===== src/rtl/multi_timer.sv =====
// multi_timer
//   Parametrised multi-channel down-counting timer. CHANNELS independent
//   WIDTH-bit counters share one count-enable tick. Each channel runs either
//   one-shot or periodic (auto-reload) and emits a one-cycle expiry pulse.
//
// Optional feature: define TIMER_PRESCALE_EN to add a shared prescaler.
//   The macro adds the `prescale` input. The tick then fires on every
//   (prescale+1)-th count_en pulse.
//
// Ports
//   clock       in   1               system clock, rising edge
//   reset       in   1               asynchronous, active-low
//   count_en    in   1               global tick enable
//   prescale    in   PRESCALE_W      prescaler threshold (TIMER_PRESCALE_EN only)
//   load        in   CHANNELS        per-channel load strobe
//   load_value  in   CHANNELS*WIDTH  channel i value at [i*WIDTH +: WIDTH]
//   periodic    in   CHANNELS        sampled on load: 1 = auto-reload
//   stop        in   CHANNELS        per-channel abort strobe
//   count       out  CHANNELS*WIDTH  current counter value per channel
//   running     out  CHANNELS        1 while channel is in RUN
//   expired     out  CHANNELS        one-cycle pulse on channel expiry
module multi_timer #(
    parameter int WIDTH      = 9,
    parameter int CHANNELS   = 4,
    parameter int PRESCALE_W = 8
) (
    input  logic                      clock,
    input  logic                      reset,
    input  logic                      count_en,
`ifdef TIMER_PRESCALE_EN
    input  logic [PRESCALE_W-1:0]     prescale,
`endif
    input  logic [CHANNELS-1:0]       load,
    input  logic [CHANNELS*WIDTH-1:0] load_value,
    input  logic [CHANNELS-1:0]       periodic,
    input  logic [CHANNELS-1:0]       stop,
    output logic [CHANNELS*WIDTH-1:0] count,
    output logic [CHANNELS-1:0]       running,
    output logic [CHANNELS-1:0]       expired
);

    localparam logic [0:0] IDLE = 1'b0;
    localparam logic [0:0] RUN  = 1'b1;

    if (CHANNELS < 1 || PRESCALE_W < 1) begin : g_param_check
        $error("multi_timer: CHANNELS and PRESCALE_W must be at least 1");
    end

    logic tick;

`ifdef TIMER_PRESCALE_EN
    logic [PRESCALE_W-1:0] pcnt;

    // >= rather than == so that lowering prescale below the current
    // count cannot strand the prescaler waiting for a wrap-around.
    assign tick = count_en && (pcnt >= prescale);

    always_ff @(posedge clock or negedge reset) begin
        if (!reset) begin
            pcnt <= '0;
        end else if (count_en) begin
            if (pcnt >= prescale) begin
                pcnt <= '0;
            end else begin
                pcnt <= pcnt + 1'b1;
            end
        end
    end
`else
    assign tick = count_en;
`endif

    for (genvar i = 0; i < CHANNELS; i++) begin : g_ch
        logic [0:0]       state;
        logic [WIDTH-1:0] cnt;
        logic [WIDTH-1:0] reload;
        logic             mode;
        logic             exp_q;
        logic [WIDTH-1:0] lv;

        assign lv = load_value[i*WIDTH +: WIDTH];

        always_ff @(posedge clock or negedge reset) begin
            if (!reset) begin
                state  <= IDLE;
                cnt    <= '0;
                reload <= '0;
                mode   <= 1'b0;
                exp_q  <= 1'b0;
            end else begin
                exp_q <= 1'b0;
                if (stop[i]) begin
                    state <= IDLE;
                    cnt   <= '0;
                end else if (load[i]) begin
                    if (lv != '0) begin
                        cnt    <= lv;
                        reload <= lv;
                        mode   <= periodic[i];
                        state  <= RUN;
                    end else begin
                        // A zero load expires immediately, whatever the mode.
                        cnt   <= '0;
                        state <= IDLE;
                        exp_q <= 1'b1;
                    end
                end else if (tick && state == RUN) begin
                    // In RUN the counter is never 0, so the decrement cannot wrap.
                    if (cnt == WIDTH'(1)) begin
                        exp_q <= 1'b1;
                        if (mode) begin
                            cnt <= reload;
                        end else begin
                            cnt   <= '0;
                            state <= IDLE;
                        end
                    end else begin
                        cnt <= cnt - 1'b1;
                    end
                end
            end
        end

        assign count[i*WIDTH +: WIDTH] = cnt;
        assign running[i]              = (state == RUN);
        assign expired[i]              = exp_q;
    end

endmodule

===== config.mk =====
export PLATFORM = ihp-sg13g2
export DESIGN_NAME = multi_timer
export DESIGN_NICKNAME = d
export VERILOG_FILES = /design/src/rtl/multi_timer.sv
export SDC_FILE = /design/constraint.sdc
export NUM_CORES = 1
export LEC_CHECK = 0
export ABC_CLOCK_PERIOD_IN_PS = 1100
export BUFFER_PORTS_ARGS = -buffer_cell sg13g2_buf_4
export CAP_MARGIN = 15
export CORE_UTILIZATION = 45
export CTS_BUF_LIST = sg13g2_buf_8
export DETAILED_ROUTE_END_ITERATION = 7
export GPL_TIMING_DRIVEN = 0
export PLACE_DENSITY = 0.77
export SYNTH_ARGS = -nofsm -noshare
export SYNTH_HDL_FRONTEND = slang
export SYNTH_SLANG_ARGS = --single-unit

===== constraint.sdc =====
create_clock -name clock -period 1.1 [get_ports clock]
set_input_delay 0.055 -clock clock [delete_from_list [all_inputs] [get_ports clock]]
set_output_delay 0.055 -clock clock [all_outputs]
set_load 0.005 [all_outputs]

After elaboration in Yosys (flattened, before gate mapping)
Index checks and enable logic that the tools add are counted.
{ "totals": {"ram_bits": 0, "latchBits": 0, "word_cells": 128, "rom_bits": 0, "ff_bits": 84, "output_inout_bits": 44, "input_bits": 51, "n_memories": 0} }
{ "classes": {"muxes": 68, "n_bitwise": 4, "mul": 0, "n_reduce_logical": 24, "n_eq_ne": 8, "n_shift": 0, "div_mod_pow": 0, "magnitude_cmp": 0, "addsub": 4} }
{ "op_table": {"columns": ["cell", "n"], "rows": [
  ["2-to-1 mux 9 bit", 24],
  ["2-to-1 mux 1 bit", 44],
  ["equality test 9 x 1 -> 1 bit (second input constant)", 4],
  ["nonzero test 9 bit", 4],
  ["subtractor 9 x 1 -> 9 bit (second input constant)", 4],
  ["AND reduction 3 bit", 8],
  ["nonzero test 3 bit", 8],
  ["!= test 3 bit (second input constant)", 4],
  ["logical AND 1 bit", 4],
  ["inverter 1 bit", 4]
]} }

Depth between registers and ports, before layout
Gate-level depths: netlist of the first run.
{ "depth": {"depth_word": 5, "depth_mapped": 7, "depth_no_buf": 5} }

Least setup slack after synthesis of the first run
OpenSTA, ideal clock, no wires.
{ "synth_timing": {"path_type": "reg2reg", "startpoint": "register g_ch[1].cnt[2]", "endpoint": "register g_ch[1].cnt[7]", "synth_period_minus_slack_ps": 1136, "stages_incl_launch_ff": 7, "arrival_time_ps": 997, "setup_slack_ps": -36, "t_required_ps": 962, "path_buffers": 1, "cell_sequence": "dfrbpq_1 or4_1 nor4_2 and3_1 buf_8 a21oi_1 nor4_1"} }
{ "synth_between": {"elab_chain_cells": 5} }
{ "synth_rtl": {"columns": ["item", "line_no", "source"], "rows": [
  ["start, declared", "75", "logic [WIDTH-1:0] cnt;"],
  ["start signal, assigned", "97", "cnt <= lv;"],
  ["start signal, assigned", "112", "cnt <= reload;"],
  ["start signal, assigned", "118", "cnt <= cnt - 1'b1;"],
  ["subtractor 9 x 1 -> 9 bit / equality test 9 x 1 -> 1 bit (equally long branches)", "118, 109", null],
  ["2-to-1 mux 9 bit *", "109", "if (cnt == WIDTH'(1)) begin"],
  ["2-to-1 mux 9 bit *", "107", "end else if (tick && state == RUN) begin"],
  ["2-to-1 mux 9 bit *", "95", "end else if (load[i]) begin"],
  ["2-to-1 mux 9 bit *", "92", "if (stop[i]) begin"]
]} }
Every way passes the cells marked *; elsewhere a longest branch is shown, timed or not. The select of a mux whose other input is x is not followed.
A chain may end at the register's enable or synchronous reset.

Worst setup path in the final report of the first run
{ "layout_timing": {"startpoint": "register g_ch[1].cnt[3]", "endpoint": "register g_ch[1].cnt[8]"} }
The elaborated chain is that of the path after synthesis.

==> out/qor.yml, run 1 <==
finalHoldViolCount: 0
grt_use_metal2: 0.254
cellPowerDensity_nw_per_um2: 705
r2r-end: "g_ch[1].cnt[8]"
clk_latency_ns: 0.23
track_usage: 0.0944
drive_gt1_frac: 0.256
power.total_w: 0.00776
via_count: 4834
startpoint: "g_ch[1].cnt[3]"
r2r_cells: 6
die_area_sq_um: 29300
hpwlAfterDp_um: 14500
metal4_usage: 0
synth_area_sq_um: 8330
cts_tree: "done"
crit_cells: 6
synth_ff_type: "dfrbpq_1"
drt_wl_total_um: 20700
initial_utilization: 0.465
final-setup-viol-count: 18
hold_path.class: "in2reg"
period_share: 1.09
fanout_violations: 1
ant_nets: 0
clock-skew-final_ns: 0.00813
drc: 0
gp_congestion: 0.491
grt_pass1_vias: 4734
die_width_um: 171
ios: 95
core_sq_um: 17900
wl_per_cell_um: 28.1
arrival_ns: 1.27
status: "finished, violations left"
netlist_instances: 540
worst-path-buf-inv: 1
cts_sinks: 84
chipHeight_um: 171
max-cap-violations: 0
filler_cell_count: 938
grt_pass1_wl_um: 31700
worstSetupEndpoint: "g_ch[1].cnt[8]"
start_kind: "register"
violations: "fanout limit, setup timing"
fin_util: 0.614
irDropWorstVdd_mv: 18.6
cp_data_required_time_ns: 1.17
antenna_cells: 0
syn2layout_area_growth_pct: 32.1
slowest_delay_ns: 0.23
synth_nets: 591
n_tap_cell: 0
setup_slack_ns: -0.0941
r2r-start: "g_ch[1].cnt[3]"
gr-usage-metal3: 0.137
finalCriticalPeriod_ns: 1.19
htreeDepth: 4
ys_warn_count: 1
critPathKind: "reg2reg"
rows: 35
critPathSlowestCell: "or4_1"
grt_most_used_layer: "Metal2"
cp_max_fo: 7
end_kind: "register"
maxSlewViolCount: 0
cts_root_buf: "buf_8"
worst_hold_slack_ns: 0.0207
tritoncts.num_buffers: 17
syn_area_per_cell_sq_um: 15.4
first_pass_iters: 5
cp_top_family: "simple AND/OR/NAND/NOR gates"
worstPathCellList: "or4_1 -> nor4_2 -> and3_1 -> buf_8 -> a21oi_2 -> a221oi_1"
cts_buffer_depth: 2
clk_pin_slew_ns: 0.03
p_leak_nw: 504
clock.fmax_mhz: 837
grt_max_degree: 17
r2r_slack_ns: -0.09
ys_seq_elements: 84
synth_cell_types: 31
portBuffers: 88
tightest_slew_ns: 0.294
max_slew_margin: 0.883
yosys-top-cells-count: "84 x dfrbpq_1, 56 x inv_1, 53 x nand2_1, 49 x o21ai_1, 47 x a22oi_1"
fin_nets: 776
yosysSeqAreaShare: 0.494
synth_most_common_cell: "dfrbpq_1"
drt_iter0_drc: 438
yosys-top-cells-area: "dfrbpq_1 49%, a22oi_1 6.1%, o21ai_1 5.3%"
yosysTopAreaCellShare: 0.494
antenna_found_initial: 0
viasPerCell: 6.58
synth_largest_area_cell: "dfrbpq_1"
hold_path_depth: 3
grt-ovfl-total: 0
rsz0062_at_grt: "yes"
layer usage:
| layer | part of all wire | vias up | wire length (um) |
|---|---|---|---|
| Metal5 | 0.00034 | - | 7 |
| Metal3 | 0.41 | 260 | 8390 |
| Metal4 | 0.070 | 4 | 1450 |
| Metal2 | 0.52 | 2238 | 10800 |
| Metal1 | - | 2332 | - |
cell usage in the layout (no fill, tap or decap), types with 20 or more instances in the layout:
cell,count
a21oi_1,26
nand2_1,45
nor2_1,28
buf_8,20
inv_1,68
dfrbpq_2,22
dfrbpq_1,62
o21ai_1,49
buf_1,89
buf_4,90
a22oi_1,47
cells by family after synthesis:
| kind of cell | Yosys count | synth area share |
|---|---|---|
| and+or+nand+nor | 200 | 0.221 |
| muxes | 5 | 0.0109 |
| DFF | 84 | 0.494 |
| xor gates and xnor gates | 17 | 0.0296 |
| buffers and inverters | 94 | 0.0749 |
| AOI/OAI and AO/OA | 140 | 0.170 |
state kept, by name, summed over array words and instances, names as in the netlist:
register     count
g_ch.exp_q       4
g_ch.reload     36
g_ch.mode        4
g_ch.cnt        36
g_ch.state       4
final cells by class:
cell class	count	area, sq um	share of cell area
buffer	33	283	0.0257
clock buffer	17	401	0.0365
clock inverter	12	65.3	0.00594
inverter	56	305	0.0277
multi-input combinational	362	3800	0.346
sequential	84	4150	0.378
timing repair buffer	171	1990	0.181
timing repair:
| item | CTS | global route |
|---|---|---|
| hold buffers | 3 | 4 |
| gates resized for setup | 27 | 40 |
| setup buffers | 24 | 24 |
| endpoints found under the hold margin | 4 | 4 |
| pin swaps | 30 | 40 |
| gates cloned | 0 | 0 |
| setup endpoints to repair | 35 | 44 |
worst min path at each step:
stage | endpoint | startpoint | slack (ns)
6_report | g_ch[2].reload[2] | load_value[20] | 0.02
3_5_place_dp | g_ch[3].cnt[6] | stop[3] | 0.21
5_1_grt | g_ch[3].reload[5] | load_value[32] | 0.001
4_1_cts | g_ch[2].mode | periodic[2] | 0.008
3_3_place_gp | g_ch[0].cnt[2] | load_value[2] | 0.25
2_1_floorplan | g_ch[0].cnt[0] | reset | 0.15
stage by stage:
stage,setup TNS [ns],cell area (sq um),std cells,setup WS (ns)
2_1_floorplan,-0.0605,8340,540,-0.0181
3_5_place_dp,-7.10,9850,660,-0.211
3_3_place_gp,-3.76,9610,628,-0.197
4_1_cts,-0.802,10600,715,-0.0830
5_1_grt,-2.57,11000,735,-0.163
6_report,-1.09,11000,735,-0.0941
report_power, final:
group	total [W]	switching (W)	internal (W)
Clock	0.00205	0.000887	0.00116
Combinational	0.00106	0.000547	0.000513
Sequential	0.00465	0.000170	0.00448
worst min-delay path, stage by stage:
cell and delay, ns:
buf_4 0.06, a22oi_1 0.07, inv_1 0.03
Power figures use the tool's default switching activity.
==> run 2, diff against run 1 <==
--- a/config.mk
+++ b/config.mk
@@ -7,3 +7,2 @@
 export LEC_CHECK = 0
-export ABC_CLOCK_PERIOD_IN_PS = 1100
 export BUFFER_PORTS_ARGS = -buffer_cell sg13g2_buf_4
@@ -14,3 +13,3 @@
 export GPL_TIMING_DRIVEN = 0
-export PLACE_DENSITY = 0.77
+export PLACE_DENSITY = 0.75
 export SYNTH_ARGS = -nofsm -noshare
==> constraint.sdc (replaced) <==
create_clock -name clock -period 1.21 [get_ports clock]
set_input_delay 0.0605 -clock clock [delete_from_list [all_inputs] [get_ports clock]]
set_output_delay 0.0605 -clock clock [all_outputs]
set_load 0.01 [all_outputs]
==> run 2 against run 1 <==
Effect of this change: the flow still finishes with violations (fanout limit, setup timing); global-route usage decreased by 0.16 points; via count shrank 2.0%; routed wire length is 3.8% lower; sequential share of layout area increased by 0.83 points; utilization decreased by 1.6 points; flip-flop and latch count did not move; largest cell class unchanged; largest power group unchanged.
==> out/qor.yml, run 2 (same netlist as run 1, synthesis figures left out) <==
n_tap_cell: 0
finalHoldViolCount: 0
syn2layout_area_growth_pct: 28.7
status: "finished, violations left"
tightest_slew_ns: 0.300
chipHeight_um: 171
cts_tree: "done"
p_switching_w: 0.00143
crit_path_frequent_cell: "or4_1"
gp_congestion: 0.491
maxSlewViolCount: 0
finalCriticalPeriod_ns: 1.23
portBuffers: 88
htreeDepth: 4
p_sw_frac: 0.204
violations: "fanout limit, setup timing"
die_area_sq_um: 29300
critPathSlowestCell: "or4_1"
fin_nets: 763
hpwlAfterDp_um: 14800
final_cell_mix: "88 x buf_4, 86 x buf_1, 72 x dfrbpq_1"
grt_max_degree: 17
p_int_w: 0.00557
tritoncts.num_buffers: 17
slowest_delay_ns: 0.23
critPathKind: "reg2reg"
first_pass_iters: 5
ant_nets: 0
max_slew_margin: 0.880
cellPowerDensity_nw_per_um2: 653
period_share: 1.02
drt_iter0_drc: 425
die_width_um: 171
clk_pin_slew_ns: 0.03
r2r-end: "g_ch[2].cnt[0]"
p_leak_nw: 521
setup_slack_ns: -0.0213
cts_sinks: 84
antenna_found_initial: 0
ios: 95
power.total_w: 0.00699
wl_per_cell_um: 27.6
drc: 0
cp_data_required_time_ns: 1.30
worstPathCellList: "or4_1 -> or4_1 -> buf_1 -> nor2_2 -> a221oi_1 -> nor4_2"
cts_buffer_depth: 2
max-cap-violations: 0
final_common_cell: "buf_4"
drt_wl_total_um: 19900
viasPerCell: 6.56
clock-skew-final_ns: 0.00411
end_kind: "register"
sequentialPowerShare: 0.603
clk_latency_ns: 0.23
initial_utilization: 0.465
hold_path.class: "in2reg"
worst-path-buf-inv: 1
startpoint: "g_ch[2].cnt[6]"
power_frac_clock: 0.263
final-setup-viol-count: 2
grt_pass1_wl_um: 31500
grt-ovfl-total: 0
cts_root_buf: "buf_8"
core_sq_um: 17900
drive_gt1_frac: 0.208
irDropWorstVdd_mv: 8.01
r2r_cells: 6
cp_top_family: "simple AND/OR/NAND/NOR gates"
grt_pass1_vias: 4770
clock.fmax_mhz: 812
start_kind: "register"
cp_max_fo: 3
pwr-share-comb: 0.134
reg_top3: "g_ch.cnt x36, g_ch.reload x36"
rows: 35
post-place-ws_ns: -0.0832
r2r-start: "g_ch[2].cnt[6]"
fanout_violations: 1
worstSetupEndpoint: "g_ch[2].cnt[0]"
arrival_ns: 1.32
antenna_cells: 0
track_usage: 0.0928
rsz0062_at_grt: "yes"
crit_cells: 6
via_count: 4735
r2r_slack_ns: -0.02
[run 2: cell count changes in the layout (fill, tap and decap cells not counted), moves of 3 or more]
cell	previous run	this run
dfrbpq_2	22	12
buf_2	15	10
a21oi_1	26	30
nor4_1	7	12
buf_1	89	86
dfrbpq_1	62	72
nand2_1	45	53
a21oi_2	6	2
nor4_2	12	7
dlygate4sd3_1	7	3
nand2_2	8	0
[run 2: metrics by stage]
step | hold WS [ns] | cell area (sq um) | std cells | util | TNS (ns)
after global routing | 0.00788 | 10700 | 722 | 0.598 | -0.370
after detailed placement | 0.212 | 9850 | 661 | 0.550 | -0.677
final | 0.0191 | 10700 | 722 | 0.598 | -0.0327
after floorplan | 0.158 | 8330 | 540 | - | 0
after global placement | 0.252 | 9610 | 628 | 0.536 | -0.431
after CTS | 0.00781 | 10500 | 706 | 0.587 | 0
[run 2: what timing repair did]
item                                   4_1_cts  5_1_grt
setup buffers                               14       17
pin swaps                                   11       22
setup endpoints to repair                   23       35
hold buffers                                 3        0
resized for setup                           12       19
endpoints found under the hold margin        2        0
[run 2: worst min-delay path: stages]
cell     delay [ns]
buf_4          0.06
nand3_1        0.05
o21ai_1        0.04
[run 2: how the worst min path moves through the flow]
| stage | from | endpoint | slack, ns | cells past startpoint |
|---|---|---|---|---|
| after floorplan | reset | g_ch[0].cnt[0] | 0.16 | 0 |
| after global placement | load_value[2] | g_ch[0].reload[2] | 0.25 | 3 |
| after detailed placement | stop[3] | g_ch[3].cnt[0] | 0.21 | 2 |
| after CTS | stop[2] | g_ch[2].cnt[1] | 0.008 | 2 |
| after global routing | periodic[2] | g_ch[2].mode | 0.008 | 2 |
| final | load_value[2] | g_ch[0].cnt[2] | 0.02 | 3 |
[run 2: power by group through the flow]
| stage | logic (W) | registers [W] | clock network (W) |
|---|---|---|---|
| after floorplan | 0.000443 | 0.00421 | 0 |
| after global placement | 0.000804 | 0.00423 | 0 |
| after detailed placement | 0.000853 | 0.00424 | 0 |
| after CTS | 0.000892 | 0.00421 | 0.00187 |
| after global routing | 0.00103 | 0.00424 | 0.00198 |
| final | 0.000936 | 0.00422 | 0.00184 |
[run 2: layout make-up]
type / count / area (sq um)
buffer: 37 / 314
clock buffer: 17 / 401
clock inverter: 12 / 65.3
fill: 951 / 7190
inverter: 56 / 305
multi-input combinational: 362 / 3670
sequential: 84 / 4140
timing repair buffer: 154 / 1820
[run 2: per-layer routing]
metal,routed length (um),vias up,track usage
Metal1,-,2300,-
Metal2,10300,2192,0.244
Metal3,8390,241,0.138
Metal4,1200,2,0.000934
Metal5,15,-,0
==> run 3, diff against run 2 <==
Settings changed: GPL_TIMING_DRIVEN 0 to 1, TNS_END_PERCENT set to 1.
==> run 3 against run 2 <==
Effect of this change: the run ends with fanout limit unresolved; register-to-register slack gained 0.08 ns; clock power is essentially flat; fmax grew 6.6%; sequential share of layout area grew 1.0 points; worst hold slack lost 0.0068 ns; worst setup slack gained 0.076 ns; routed wire length shrank 8.8%; flip-flop and latch count is the same; via count shrank 5.9%; highest routed layer is now Metal4.
==> out/qor.yml, run 3 (same netlist as run 1, synthesis figures left out) <==
ios: 95
fin_util: 0.580
grt-ovfl-total: 0
core_sq_um: 17900
drt_iter0_drc: 285
start_kind: "register"
chipHeight_um: 171
worst_hold_slack_ns: 0.0123
fanout_violations: 1
track_usage: 0.0865
fin_setup_tns_ns: 0
viasPerCell: 6.43
max-cap-violations: 0
cp_max_fo: 5
final_cell_mix: "95 x buf_4, 84 x dfrbpq_1, 68 x inv_1"
post-place-ws_ns: 0.0679
irDropWorstVdd_mv: 8.84
tightest_slew_ns: 0.271
max_slew_margin: 0.892
syn2layout_area_growth_pct: 24.8
critPathKind: "reg2reg"
ant_nets: 0
via_count: 4457
finalHoldViolCount: 0
finalCriticalPeriod_ns: 1.16
antenna_cells: 0
grt_pass1_wl_um: 29200
end_kind: "register"
cts_sinks: 84
drive_gt1_frac: 0.188
status: "finished, violations left"
gp_congestion: 0.490
tritoncts.num_buffers: 17
die_area_sq_um: 29300
fin_nets: 734
p_leak_nw: 532
wl_per_cell_um: 26.2
htreeDepth: 4
drt_wl_total_um: 18100
clk_latency_ns: 0.23
setup_slack_ns: 0.0547
clock.fmax_mhz: 866
grt_max_degree: 17
cts_tree: "done"
final-setup-viol-count: 0
maxSlewViolCount: 0
filler_cell_count: 978
cts_buffer_depth: 2
final_common_cell: "buf_4"
grt_pass1_vias: 4535
hold_path.class: "in2reg"
rsz0062_at_grt: "yes"
clk_pin_slew_ns: 0.03
reg_top3: "g_ch.cnt x36, g_ch.reload x36"
first_pass_iters: 4
initial_utilization: 0.465
antenna_found_initial: 0
hpwlAfterDp_um: 14300
clock-skew-final_ns: 0.00445
violations: "fanout limit"
arrival_ns: 1.25
period_share: 0.955
portBuffers: 94
cts_root_buf: "buf_8"
drc: 0
die_width_um: 171
n_tap_cell: 0
cp_data_required_time_ns: 1.31
rows: 35
cellPowerDensity_nw_per_um2: 664
## run 3: per-layer routing
layer	global-route usage	wire length (um)	vias to the layer above
Metal5	0	0	-
Metal4	0.000779	641	0
Metal3	0.130	7770	116
Metal2	0.225	9730	2084
Metal1	-	-	2257
## run 3: cell type report
type / instances / area, sq um / share of cell area
multi-input cells: 362 / 3590 / 0.345
clock buffers: 17 / 401 / 0.0386
flip-flops and latches: 84 / 4120 / 0.396
clock inverters: 12 / 65.3 / 0.00628
inverters: 56 / 305 / 0.0293
repair buffers: 162 / 1920 / 0.184
## run 3: report_power, final
part	internal, W	switching [W]	total, W
registers	0.00406	0.000134	0.00419
logic	0.000421	0.000471	0.000892
clock network	0.00105	0.000758	0.00181
## run 3: critical path, stage by stage (launching register included)
cell      delay, ns
dfrbpq_1       0.21
nor4_2         0.22
and3_1         0.23
and4_1         0.25
nand2_1        0.08
o21ai_1        0.04
## run 3: final timing paths
check                                   from                end  slack (ns)  depth (start not counted)
setup / recovery              g_ch[3].cnt[4]     g_ch[3].cnt[1]        0.05                          5
hold / removal                       stop[1]     g_ch[1].cnt[3]        0.01                          2
setup reg to reg              g_ch[3].cnt[4]     g_ch[3].cnt[1]        0.05                          5
hold reg to reg            g_ch[0].reload[1]  g_ch[0].reload[1]        0.29                          2
max in group asynchronous              reset     g_ch[2].cnt[1]        0.70                          3
min in group asynchronous              reset  g_ch[3].reload[4]        0.05                          1
## run 3: metrics by stage
step	total power (W)	std cells	area, sq um
after floorplan	0.00465	540	8330
after global placement	0.00508	661	9880
after detailed placement	0.00510	661	9880
after CTS	0.00693	691	10400
after global routing	0.00716	693	10400
final	0.00690	693	10400
## run 3: repair_timing
action / 4_1_cts / 5_1_grt
hold buffers: 1 / 1
gates resized for setup: 0 / 2
endpoints found under the setup margin: 0 / 13
hold endpoints to repair: 2 / 1
setup buffers: 0 / 1
